## src/rtl/uart_tx_if.sv

```systemverilog
// Byte handshake between a producer and the UART transmitter.
// The master offers a byte with in_valid; the slave accepts it when in_ready is high.
interface uart_tx_if;
  logic [7:0] in_data;
  logic       in_valid;
  logic       in_ready;

  modport master (output in_data, output in_valid, input in_ready);
  modport slave  (input in_data, input in_valid, output in_ready);
endinterface

```

## src/rtl/uart_tx.sv

```systemverilog
// 8N1/8N2 UART transmitter: accepts a byte over a valid/ready handshake and
// serialises it LSB first, with a per-bit clock-enable counter and a registered tx line.
module uart_tx #(
  parameter int CLOCK_RATE = 12_000_000,
  parameter int BAUD_RATE  = 9600,
  parameter int STOP_BITS  = 1
) (
  input  logic       clk,
  input  logic       rst,
  uart_tx_if.slave   bus,
  output logic       tx,
  output logic       busy
);

  localparam int CLKS_PER_BIT = CLOCK_RATE / BAUD_RATE;
  localparam int CNT_W        = (CLKS_PER_BIT > 1) ? $clog2(CLKS_PER_BIT) : 1;
  localparam logic [CNT_W-1:0] CNT_LAST  = CNT_W'(CLKS_PER_BIT - 1);
  localparam logic             STOP_LAST = (STOP_BITS == 2);

  typedef enum logic [1:0] {IDLE, START, DATA, STOP} state_t;

  state_t           r_state, w_stateNext;
  logic [CNT_W-1:0] r_cnt, w_cntNext;
  logic [2:0]       r_bitIdx, w_bitIdxNext;
  logic [7:0]       r_shift, w_shiftNext;
  logic             r_stopIdx, w_stopIdxNext;
  logic             r_tx, w_txNext;
  logic             w_bitDone;

  assign w_bitDone    = (r_cnt == CNT_LAST);
  assign bus.in_ready = (r_state == IDLE);
  assign busy         = (r_state != IDLE);
  assign tx           = r_tx;

  always_ff @(posedge clk) begin
    if (rst) r_state <= IDLE;
    else     r_state <= w_stateNext;
  end

  always_ff @(posedge clk) begin
    if (rst) begin
      r_cnt     <= '0;
      r_bitIdx  <= '0;
      r_shift   <= '0;
      r_stopIdx <= 1'b0;
      r_tx      <= 1'b1;
    end else begin
      r_cnt     <= w_cntNext;
      r_bitIdx  <= w_bitIdxNext;
      r_shift   <= w_shiftNext;
      r_stopIdx <= w_stopIdxNext;
      r_tx      <= w_txNext;
    end
  end

  // The counter restarts at every bit boundary, which is also every state change.
  always_comb begin
    w_stateNext   = r_state;
    w_cntNext     = w_bitDone ? '0 : r_cnt + 1'b1;
    w_bitIdxNext  = r_bitIdx;
    w_shiftNext   = r_shift;
    w_stopIdxNext = r_stopIdx;
    w_txNext      = 1'b1;

    case (r_state)
      IDLE: begin
        w_cntNext = '0;
        if (bus.in_valid) begin
          w_stateNext   = START;
          w_shiftNext   = bus.in_data;
          w_bitIdxNext  = '0;
          w_stopIdxNext = 1'b0;
        end
      end
      START: begin
        if (w_bitDone) w_stateNext = DATA;
      end
      DATA: begin
        if (w_bitDone) begin
          if (r_bitIdx == 3'd7) begin
            w_stateNext = STOP;
          end else begin
            w_bitIdxNext = r_bitIdx + 3'd1;
            w_shiftNext  = r_shift >> 1;
          end
        end
      end
      STOP: begin
        if (w_bitDone) begin
          if (r_stopIdx == STOP_LAST) w_stateNext   = IDLE;
          else                        w_stopIdxNext = 1'b1;
        end
      end
    endcase

    // tx is computed from where the machine is going so the flop already holds it on entry.
    case (w_stateNext)
      IDLE:  w_txNext = 1'b1;
      START: w_txNext = 1'b0;
      DATA:  w_txNext = w_shiftNext[0];
      STOP:  w_txNext = 1'b1;
    endcase
  end

endmodule

```

## src/flat_wrapper.sv

```systemverilog
// flat-port wrapper written by rule: the top's interface ports become plain ports
module uart_tx_flat 
#(
  parameter int CLOCK_RATE = 12_000_000,
  parameter int BAUD_RATE  = 9600,
  parameter int STOP_BITS  = 1
)
  (clk, rst, tx, busy, bus_in_data, bus_in_valid, bus_in_ready);
  uart_tx_if bus_i ();
  input  logic clk;
  input  logic rst;
  output logic tx;
  output logic busy;
  input wire logic [$bits(bus_i.in_data)-1:0] bus_in_data;
  input wire logic [$bits(bus_i.in_valid)-1:0] bus_in_valid;
  output wire logic [$bits(bus_i.in_ready)-1:0] bus_in_ready;
  assign bus_i.in_data = bus_in_data;
  assign bus_i.in_valid = bus_in_valid;
  assign bus_in_ready = bus_i.in_ready;
  uart_tx #(.CLOCK_RATE(CLOCK_RATE), .BAUD_RATE(BAUD_RATE), .STOP_BITS(STOP_BITS)) u_core (.clk(clk), .rst(rst), .bus(bus_i), .tx(tx), .busy(busy));
endmodule
```

## config.mk

```make
export PLATFORM = ihp-sg13g2
export DESIGN_NAME = uart_tx_flat
export DESIGN_NICKNAME = d
export VERILOG_FILES = /design/src/rtl/uart_tx_if.sv /design/src/rtl/uart_tx.sv /design/src/flat_wrapper.sv
export SDC_FILE = /design/constraint.sdc
export NUM_CORES = 1
export LEC_CHECK = 0
export BUFFER_PORTS_ARGS = -buffer_cell sg13g2_buf_2
export CAP_MARGIN = 40
export CORE_UTILIZATION = 60
export CTS_CLUSTER_DIAMETER = 80
export DETAILED_ROUTE_END_ITERATION = 10
export PLACE_DENSITY_LB_ADDON = 0.08
export SETUP_SLACK_MARGIN = 0.15
export SLEW_MARGIN = 5
export SYNTH_ARGS = -nofsm -noshare
export SYNTH_HDL_FRONTEND = slang
export SYNTH_SLANG_ARGS = --single-unit
export TNS_END_PERCENT = 20
```

## constraint.sdc

```tcl
create_clock -name clk -period 3.2 [get_ports clk]
set_clock_uncertainty 0.15 [all_clocks]
set_input_delay 0.16 -clock clk [delete_from_list [all_inputs] [get_ports clk]]
set_output_delay 0.16 -clock clk [all_outputs]
set_load 0.005 [all_outputs]
```

# Yosys cells after proc, flatten, opt, wreduce, memory -nomap -nowiden
# Index checks and enable logic that the tools add are counted.
[totals]
output_inout_bits = 3
word_cells = 50
ff_bits = 26
[op_classes]
n_mux = 20
reduce_logical = 9
n_eq_ne = 12
n_addsub = 2
[ops]
columns = ["operator", "count"]
rows = [
  ["two-way mux 8 bit", 3],
  ["case mux 8 bit (2 select lines)", 1],
  ["two-way mux 2 bit", 6],
  ["adder 11 x 1 -> 11 bit (second input constant)", 1],
  ["equality test 11 bit (second input constant)", 1],
  ["two-way mux 3 bit", 3],
  ["equality test 2 bit (second input constant)", 4],
  ["case mux 2 bit (4 select lines)", 1],
  ["case mux 3 bit (2 select lines)", 1],
  ["nonzero test 2 bit", 3],
  ["equality test 2 x 1 -> 1 bit (second input constant)", 2],
  ["logical NOT 2 bit", 2],
  ["inequality test 2 x 1 -> 1 bit (second input constant)", 2],
  ["inequality test 2 bit (second input constant)", 2],
  ["AND reduction 4 bit", 1],
  ["adder 3 x 1 -> 3 bit (second input constant)", 1],
  ["equality test 3 bit (second input constant)", 1],
  ["two-way mux 1 bit", 3],
  ["case mux 1 bit (3 select lines)", 1],
  ["AND reduction 3 bit", 1],
  ["OR reduction 3 bit", 1],
  ["case mux 1 bit (2 select lines)", 1],
  ["OR reduction 2 bit", 1],
]

# Longest topological paths before layout
# Gate-level depths: netlist of the first run.
[logic_depth]
ltp_word = 7
mapped_depth = 6
mapped_depth_nobuf = 5

# Least setup slack after synthesis of the first run
# No wires, ideal clock.
[synth_timing]
kind = "reg-to-reg"
start = "reg u_core.r_cnt[0]"
end = "reg u_core.r_bitIdx[1]"
slack_ps = 2001
period_less_slack_ps = 1199
setup_ps = 124
n_path_buf = 0
required_ps = 2926
path_stages_with_launch = 6
arrival_ps = 925
cell_sequence = "dfrbpq_1 > and2_1 > nand4_1 > nor3_2 > nand3b_1 > a21oi_1"
[synth_between]
elab_chain_len = 3
[synth_rtl]
columns = ["element", "line_no", "rtl"]
rows = [
  ["start, declared", "uart_tx.sv:23", "logic [CNT_W-1:0] r_cnt, w_cntNext;"],
  ["start signal, assigned", "uart_tx.sv:48", "r_cnt <= w_cntNext;"],
  ["equality test 11 bit", "uart_tx.sv:30", "assign w_bitDone = (r_cnt == CNT_LAST);"],
  ["inequality test 2 x 1 -> 1 bit (no line)", "n/a", ""],
  ["AND reduction 4 bit (no line)", "n/a", ""],
  ["end signal, assigned", "uart_tx.sv:49", "r_bitIdx <= w_bitIdxNext;"],
  ["end, declared", "uart_tx.sv:24", "logic [2:0] r_bitIdx, w_bitIdxNext;"],
]
# Every way passes these cells.
# A chain may end at the register's enable or synchronous reset.

# Final worst setup path of the first run
[layout_timing]
start = "reg u_core.r_cnt[0]"
end = "reg u_core.r_shift[5]"
[layout_between]
elab_chain_len = 3
[layout_rtl]
columns = ["element", "line_no", "rtl"]
rows = [
  ["equality test 11 bit", "uart_tx.sv:30", ""],
  ["inequality test 2 x 1 -> 1 bit (no line)", "n/a", ""],
  ["AND reduction 4 bit (no line)", "n/a", ""],
  ["end signal, assigned", "uart_tx.sv:50", "r_shift <= w_shiftNext;"],
  ["end, declared", "uart_tx.sv:25", "logic [7:0] r_shift, w_shiftNext;"],
]
# Every way passes these cells.

==> results.yml, run 1 <==
floorplan:
  num_io_pins: 14
  tap_cells: 0
  die_y_um: 97.4
  fp.coreArea_um2: 3740
  start_util_pct: 62.5
  dieArea_um2: 9490
  die_x_um: 97.4
  core.rowCount: 16
placement:
  dpl-instance-area_um2: 2640
  place_congestion: 0.458
  dpl.hpwl_mm: 2.69
  io_buffers: 13
drt:
  vias: 1063
  drt-initial-drc-count: 43
  first_pass_iters: 4
  finalWirelength_mm: 3.53
  vias_per_cell: 5.57
  detail_route.wl_per_cell_um: 18.5
  detail-route-antenna-nets: 0
  drc_errors: 0
outcome:
  status: "complete, no violations"
setup_path:
  endpoint_kind: "flop"
  cp_data_arrival_time_ps: 1400
  crit_slowest_cell: "dfrbpq_1"
  crit_chain: "and2_1 -> nand4_1 -> nor3_2 -> buf_1 -> a22oi_1 -> a21oi_1"
  required_ps: 3120
  path_buf_inv: 1
  critPathLaunchType: "flop"
  critPathTopFamily: "simple AND/OR/NAND/NOR gates"
  cp_max_fo: 8
  max_stage_delay_ps: 260
  worstSetupPathType: "reg -> reg"
yosys:
  ys_seq_area_share_pct: 52.4
  syn_inst: 143
  ys_ff_latch: 25
  synth_top_area_share_pct: 52.4
  netlist_area_um2: 2340
  synth_commonest_cells: "dfrbpq_1 (25), nor2_1 (20), a21oi_1 (15), nand3_1 (14), nand2_1 (9)"
  syn_area_per_cell_um2: 16.4
  yosysWarnings: 1
  synth.most_common_cell: "dfrbpq_1"
  synth_area_leaders: "dfrbpq_1 (52%), nor2_1 (6.2%), a21oi_1 (5.8%)"
  yosys_most_used_dff: "dfrbpq_1"
  synth.distinct_cells: 26
  synth.largest_area_cell: "dfrbpq_1"
timing:
  slew_headroom_pct: 91.6
  layout_worst_path_cycle_share_pct: 46.0
  worst_pin_slew_ps: 211
  fin_tns_setup_ps: 0
  holdWs_ps: 23.8
  period_minus_slack_ps: 1470
  finalMaxSlewViolations: 0
  setup_viol: 0
  timing_hold_violations_final: 0
  fmax_mhz: 679
  rsz0062_at_grt: "false"
  drv_fanout: 0
power_and_ir_drop:
  internal_power_w: 0.000474
  clock_power_share_pct: 17.8
  peakVddDrop_mv: 2.02
  swShare_pct: 15.3
  p_leak_nw: 73.4
  p_seq_share_pct: 77.0
  p_per_area_nw_per_um2: 206
  p_comb_share_pct: 5.2
  power_switching_w: 0.0000858
clock_network:
  ctsHoldBuffers: 1
  clock_latency_ps: 200
  clk_pin_slew_worst_paths_ps: 80
  cts_buffer_depth: 2
  cts_tree: "built"
  cts_root_buffer: "buf_2"
  cts_post_setup_buffers_inserted: 0
  clock-sinks: 25
  cts_buffers: 5
  ctsResizeCount: 0
  htreeDepth: 2
cells_and_area:
  area_growth_pct: 16.4
  antenna_cells: 0
  final_nets: 201
  drive_gt1_share_pct: 11.5
  final_area_um2: 2720
global_routing:
  grt_max_degree: 9
  antenna_found_initial: 0
  track_usage_pct: 5.81
  grt_overflow: 0
  grt_pass1_wl_mm: 6.04
  first_global_vias: 1062
flow_run:
  maxCapViolations: 0
worst_hold_path:
  hold_class: "in -> reg"
[cells in the final DEF (no fill, tap or decap)]
cell type,netlist,final
nand3_1,14,14
mux2_1,1,1
nand2b_1,2,2
nand3b_1,1,1
nor2_2,2,2
or3_1,2,2
nand2_1,9,9
tiehi,1,25
dlygate4sd3_1,0,1
buf_2,1,18
nor2b_1,1,1
a21oi_1,15,15
a22oi_1,8,8
o21ai_1,4,4
nand4_1,4,4
nor3_1,1,1
inv_1,8,11
buf_1,3,6
xnor2_1,6,6
nor4_1,1,1
and4_1,3,3
nor2_1,20,20
and2_1,4,4
and2_2,1,1
xor2_1,5,5
nor3_2,1,1
dfrbpq_1,25,25
[sequential cells by signal (all words and copies together), names as in the netlist]
name / flops
u_core.r_cnt: 11
u_core.r_shift: 8
u_core.r_bitIdx: 3
u_core.r_state: 2
u_core.tx: 1
[through the flow]
step           util (%)  std cells  setup WS, ps  total power (W)
4_1_cts            72.7        191          1780         0.000563
3_3_place_gp       70.6        182          1870         0.000467
5_1_grt            72.7        191          1610         0.000578
6_report           72.7        191          1730         0.000560
2_1_floorplan         -        167          2000         0.000456
3_5_place_dp       70.6        182          1800         0.000467
[worst reg2reg max path: cells and delay by family, from the launching register on]
family	cells	stage delay [ps]
simple gates	3	500
flops	1	260
compound gates	2	250
buf+inv	1	190
[path summary, 6_finish.rpt]
check | start | end | slack, ps | depth (start not counted)
hold reg to reg | u_core.r_bitIdx[2] | u_core.r_bitIdx[2] | 160 | 2
hold / removal | bus_in_data[4] | u_core.r_shift[4] | 20 | 3
setup / recovery | u_core.r_cnt[0] | u_core.r_shift[5] | 1730 | 6
setup reg to reg | u_core.r_cnt[0] | u_core.r_shift[5] | 1730 | 6
[logic make-up (layout without fill, tap and decap cells)]
logic type / Yosys count / after routing / synth area share [%]
AND/OR/NAND/NOR: 66 / 66 / 25.4
AO/OA/AOI/OAI: 27 / 27 / 11.1
flip-flops: 25 / 25 / 52.4
buffers and inverters: 12 / 36 / 3.18
XOR/XNOR: 11 / 11 / 6.83
other: 1 / 25 / 0.310
multiplexers: 1 / 1 / 0.776
[routing by layer]
| metal | up-vias | routed length (µm) | track usage, % |
|---|---|---|---|
| Metal1 | 580 | - | - |
| Metal2 | 451 | 1880 | 15.4 |
| Metal4 | 0 | 126 | 0.265 |
| Metal5 | - | 0 | 0 |
| Metal3 | 32 | 1520 | 8.55 |
[power groups by stage]
stage / logic, W / clock network, W / registers [W]
after floorplan: 0.0000173 / 0 / 0.000439
after global placement: 0.0000271 / 0 / 0.000439
after detailed placement: 0.0000275 / 0 / 0.000440
after CTS: 0.0000284 / 0.000104 / 0.000430
after global routing: 0.0000333 / 0.000114 / 0.000430
final: 0.0000292 / 0.0000995 / 0.000431
[final cells by class]
class,count,area (µm²)
Sequential cell,25,1220
Multi-Input combinational cell,105,1030
Fill cell,178,1020
Tie cell,25,181
Timing Repair Buffer,20,178
Clock buffer,5,45.4
Inverter,8,43.5
Clock inverter,3,16.3
Power figures use the tool's default switching activity.
==> run 2, diff against run 1 <==
Settings changed: CORE_UTILIZATION 60 to 57.
Clock period 3.2 ns to 1.4 ns, I/O delays scaled along.
==> run 2 against run 1 <==
Against the previous run:
- die area increased by 3.4%
- wire length is 13% higher
- first-iteration DRC count rose by 42%
- hold slack better by 130 ps
- flip-flop and latch count unchanged
- sequential share of layout area fell by 4.4 points
- combinational power increased to 2.9 times the previous value
==> results.yml, run 2 (synthesis gave the netlist of run 1 again) <==
timing:
  worst_pin_slew_ps: 155
  timing_hold_violations_final: 0
  finalMaxSlewViolations: 0
  layout_worst_path_cycle_share_pct: 88.4
  setup_viol: 0
  fin_tns_setup_ps: 0
  drv_fanout: 0
  period_minus_slack_ps: 1240
  rsz0062_at_grt: "true"
  fmax_mhz: 808
  fin_ws_ps: 163
  slew_headroom_pct: 93.8
drt:
  routedLengthmetal2_mm: 2.16
  first_pass_iters: 4
  vias: 1168
  finalWirelength_mm: 3.99
  drc_errors: 0
  drt-initial-drc-count: 61
  metal4_length_um: 230
  detail-route-antenna-nets: 0
  vias_per_cell: 5.46
  detail_route.wl_per_cell_um: 18.6
  dr_wl_metal3_mm: 1.60
cells_and_area:
  reg_top3: "u_core.r_cnt x11, u_core.r_shift x8, u_core.r_bitIdx x3"
  drive_gt1_share_pct: 19.2
  antenna_cells: 0
  top_register: "u_core.r_cnt"
  final_area_um2: 3030
  layoutNonFillerInstCount: 214
  final_nets: 224
  largest_reg_flops: 11
  area_growth_pct: 29.6
  layout_common_cells: "buf_2 (25), tiehi (25), dfrbpq_1 (21), nor2_1 (18), a21oi_1 (15)"
floorplan:
  die_x_um: 99.1
  fp.coreArea_um2: 3830
  core.rowCount: 16
  die_y_um: 99.1
  start_util_pct: 61.0
  num_io_pins: 14
  dieArea_um2: 9810
  tap_cells: 0
clock_network:
  clock_latency_ps: 200
  cts_root_buffer: "buf_2"
  clk_pin_slew_worst_paths_ps: 70
  cts_tree: "built"
  clock-sinks: 25
  cts_buffer_depth: 2
  htreeDepth: 2
  cts_buffers: 5
power_and_ir_drop:
  p_seq_share_pct: 75.8
  power_w: 0.00130
  swShare_pct: 15.5
  p_leak_nw: 66.8
  p_comb_share_pct: 6.6
  clock_power_share_pct: 17.6
  internal_power_w: 0.00110
  power_switching_w: 0.000201
  peakVddDrop_mv: 2.06
  p_per_area_nw_per_um2: 429
setup_path:
  crit_top_cell: "buf_2"
  critPathLaunchType: "flop"
  timing.rr.end: "u_core.r_cnt[10]"
  cp_data_arrival_time_ps: 1180
  startpoint: "u_core.r_cnt[0]"
  crit_chain: "buf_2 -> and4_1 -> nand4_1 -> buf_2 -> nor3_2 -> xnor2_1 -> nor2_1"
  max_stage_delay_ps: 210
  required_ps: 1340
  endpoint_kind: "flop"
  crit_slowest_cell: "dfrbpq_1"
  cp_max_fo: 5
  crit_end: "u_core.r_cnt[10]"
  worst-r2r-setup-slack_ps: 160
  worstRegToRegCells: 7
  reg2reg_from: "u_core.r_cnt[0]"
  worstSetupPathType: "reg -> reg"
global_routing:
  antenna_found_initial: 0
  grt_overflow: 0
  grt_use_metal4_pct: 0.612
  grt_use_metal2_pct: 15.7
  busiest_layer: "Metal2"
  grt_max_degree: 9
  track_usage_pct: 5.99
  use_metal3_pct: 8.62
  first_global_vias: 1155
  grt_pass1_wl_mm: 6.44
placement:
  dp_slack_ps: 137
  dpl.hpwl_mm: 2.91
  io_buffers: 13
  place_congestion: 0.466
  dpl-instance-area_um2: 2680
  dpl.cell_count: 185
outcome:
  status: "complete, no violations"
flow_run:
  maxCapViolations: 0
worst_hold_path:
  hold_class: "in -> reg"
==> run 2: worst min path at each step <==
stage,from,slack (ps),endpoint,cells past startpoint
5_1_grt,bus_in_data[0],160,u_core.r_shift[0],6
6_report,bus_in_data[0],150,u_core.r_shift[0],6
3_3_place_gp,bus_in_data[7],100,u_core.r_shift[7],3
4_1_cts,bus_in_data[0],150,u_core.r_shift[0],6
3_5_place_dp,bus_in_data[7],110,u_core.r_shift[7],3
2_1_floorplan,bus_in_data[7],30,u_core.r_shift[7],2
==> run 2: layer usage <==
layer / up-vias / part of all wire, %
Metal5: - / 0
Metal4: 0 / 5.8
Metal3: 42 / 40
Metal2: 498 / 54
Metal1: 628 / -
==> run 2: what timing repair did <==
item,CTS,global route
setup buffers,1,11
setup endpoints to repair,11,22
hold buffers,9,0
gates resized for setup,4,10
pin swaps,5,6
hold endpoints to repair,13,0
==> run 2: metrics by stage <==
stage                     hold slack [ps]  util (%)
after global placement               97.8      70.0
final                                 150      79.1
after detailed placement              106      70.0
after CTS                             152      76.1
after global routing                  162      79.1
after floorplan                      25.8         -
==> run 2: layout make-up <==
type | instances | area, µm²
multi-input combinational | 105 | 1070
clock inverter | 3 | 16.3
tie | 25 | 181
timing repair buffer | 43 | 446
inverter | 8 | 43.5
clock buffer | 5 | 45.4
sequential | 25 | 1230
fill | 160 | 800
==> run 2: worst max-delay path: cells and delay by family, from the launching register on <==
kind                      cells  cell delay (ps)
buffers and inverters         2              230
xor gates and xnor gates      1               80
and+or+nand+nor               4              450
DFF                           1              210
==> run 2: power by group through the flow <==
stage	Sequential (W)	Combinational (W)	Clock, W
6_report	0.000985	0.0000856	0.000229
5_1_grt	0.000984	0.0000951	0.000262
4_1_cts	0.000983	0.0000832	0.000235
3_5_place_dp	0.00100	0.0000674	0
3_3_place_gp	0.00100	0.0000653	0
2_1_floorplan	0.00100	0.0000396	0
==> run 3, diff against run 2 <==
Settings changed: ABC_AREA set to 1, CORE_UTILIZATION 57 to 45.
==> run 3 against run 2 <==
Against the previous run:
- register-to-register slack barely moved
- die area grew 17%
- global-route usage shrank 0.99 points
- clock power increased by 28%
- cell count grew 6.1%
- synthesized cell count rose by 13%
- fmax rose by 1.0%
- sequential power is 0.8% higher
- final area decreased by 2.0%
- first-iteration DRC count down 62%
- largest power group unchanged
==> results.yml, run 3 <==
drt:
  vias_per_cell: 4.94
  drc_errors: 0
  first_pass_iters: 4
  detail_route.wl_per_cell_um: 15.8
  finalWirelength_mm: 3.60
  detail-route-antenna-nets: 0
  drt-initial-drc-count: 23
  vias: 1121
global_routing:
  grt_pass1_wl_mm: 6.30
  track_usage_pct: 5.00
  grt_overflow: 0
  antenna_found_initial: 0
  grt_max_degree: 9
  first_global_vias: 1198
yosys:
  synth_comb_area_leader: "simple AND/OR/NAND/NOR gates"
  synth_area_leaders: "dfrbpq_1 (52%), nor2_1 (8.0%), nand2_1 (6.8%)"
  synth-compound-area-share_pct: 7.40
  syn_area_per_cell_um2: 14.5
  synth.most_common_cell: "nor2_1"
  synth.largest_area_cell: "dfrbpq_1"
  ys_ff_latch: 25
  synth_top_area_share_pct: 52.1
  yosys_most_used_dff: "dfrbpq_1"
  synth_commonest_cells: "nor2_1 (26), dfrbpq_1 (25), inv_1 (22), nand2_1 (22), nand3_1 (16)"
  synth_xor_area_share_pct: 0
  netlist_area_um2: 2350
  syn_inst: 162
  ys_seq_area_share_pct: 52.1
  yosysWarnings: 1
  synth-simple-area-share_pct: 33.9
  synth_mux_area_share_pct: 0
  synth.distinct_cells: 22
power_and_ir_drop:
  p_leak_nw: 129
  peakVddDrop_mv: 4.21
  p_per_area_nw_per_um2: 462
cells_and_area:
  drive_gt1_share_pct: 15.0
  layoutNonFillerInstCount: 227
  layout_common_cells: "tiehi (25), inv_1 (24), nor2_1 (23), dfrbpq_1 (23), nand2_1 (21)"
  antenna_cells: 0
  top_register: "u_core.r_cnt"
  final_common_cell: "tiehi"
  area_growth_pct: 26.4
  final_nets: 237
  reg_top3: "u_core.r_cnt x11, u_core.r_shift x8, u_core.r_bitIdx x3"
  largest_reg_flops: 11
setup_path:
  required_ps: 1340
  cp_data_arrival_time_ps: 1160
  worst-r2r-setup-slack_ps: 180
  timing.rr.end: "u_core.r_cnt[10]"
  startpoint: "u_core.r_cnt[1]"
  reg2reg_from: "u_core.r_cnt[1]"
  critPathLaunchType: "flop"
  cp_max_fo: 4
  crit_end: "u_core.r_cnt[10]"
  endpoint_kind: "flop"
  worstSetupPathType: "reg -> reg"
  worstRegToRegCells: 7
clock_network:
  cts_tree: "built"
  cts_root_buffer: "buf_4"
  clk_pin_slew_worst_paths_ps: 50
  cts_buffers: 5
  clock_latency_ps: 190
  cts_buffer_depth: 2
  clock-sinks: 25
  htreeDepth: 2
worst_hold_path:
  hold_class: "in -> reg"
  hp-start: "bus_in_valid"
  whs_path_depth: 4
floorplan:
  die_x_um: 107
  core.rowCount: 18
  num_io_pins: 14
  dieArea_um2: 11500
  die_y_um: 107
  tap_cells: 0
  fp.coreArea_um2: 4900
  start_util_pct: 48.0
timing:
  timing_hold_violations_final: 0
  fin_tns_setup_ps: 0
  setup_viol: 0
  fin_ws_ps: 175
  drv_fanout: 0
  fmax_mhz: 817
  finalMaxSlewViolations: 0
  worst_pin_slew_ps: 174
  rsz0062_at_grt: "true"
  period_minus_slack_ps: 1220
  layout_worst_path_cycle_share_pct: 87.5
  slew_headroom_pct: 93.1
placement:
  dpl.cell_count: 206
  io_buffers: 13
  place_congestion: 0.491
  dp_slack_ps: 84.4
  dpl.hpwl_mm: 2.78
flow_run:
  maxCapViolations: 0
outcome:
  status: "complete, no violations"
==> run 3: final cells by class <==
cell class | count | area [µm²]
clock buffer | 5 | 72.6
clock inverter | 3 | 16.3
fill | 283 | 1930
inverter | 22 | 122
multi-input combinational | 111 | 992
sequential | 25 | 1230
tie | 25 | 181
timing repair buffer | 36 | 359
==> run 3: per-layer routing <==
metal	wire length (µm)	GRT usage (%)
Metal2	1980	12.5
Metal3	1580	8.05
Metal4	36	0
Metal5	0	0
==> run 3: repair_timing <==
| item | 4_1_cts | 5_1_grt |
|---|---|---|
| endpoints found under the setup margin | 9 | 25 |
| gates resized for setup | 2 | 7 |
| setup buffers | 2 | 3 |
| pin swaps | 1 | 2 |
| hold endpoints to repair | 14 | 0 |
| hold buffers | 8 | 0 |
==> run 3: logic make-up after synthesis <==
kind of cell | after synthesis
AO/OA/AOI/OAI | 18
buffers and inverters | 25
flip-flops | 25
AND/OR/NAND/NOR | 93
other | 1
==> run 3: worst min path at each step <==
stage,end,slack (ps)
after floorplan,u_core.r_shift[7],30
after global placement,u_core.r_shift[7],110
after detailed placement,u_core.r_shift[7],110
after CTS,u_core.r_shift[0],20
after global routing,u_core.r_shift[0],50
final,u_core.r_shift[0],30
==> run 3: through the flow <==
stage / instance area, µm² / util, % / hold WS [ps] / total power [W]
after CTS: 2920 / 59.7 / 23.7 / 0.00139
after global routing: 2970 / 60.7 / 47.3 / 0.00143
after floorplan: 2530 / - / 34.5 / 0.00105
final: 2970 / 60.7 / 31.2 / 0.00137
after detailed placement: 2690 / 54.9 / 113 / 0.00108
after global placement: 2690 / 54.9 / 107 / 0.00108
==> run 3: power breakdown <==
| group | switching [W] | internal [W] |
|---|---|---|
| clock | 0.000153 | 0.000138 |
| sequential | 0.00000736 | 0.000986 |
| combinational | 0.0000456 | 0.0000431 |
==> run 3: worst max-delay path, cell delays in order, from the launching register on <==
cell	delay, ps
dfrbpq_2	210
nand2_2	70
nor3_2	90
nand4_1	180
nor3_2	200
nand3_1	130
nand2_1	70
nor2b_2	30
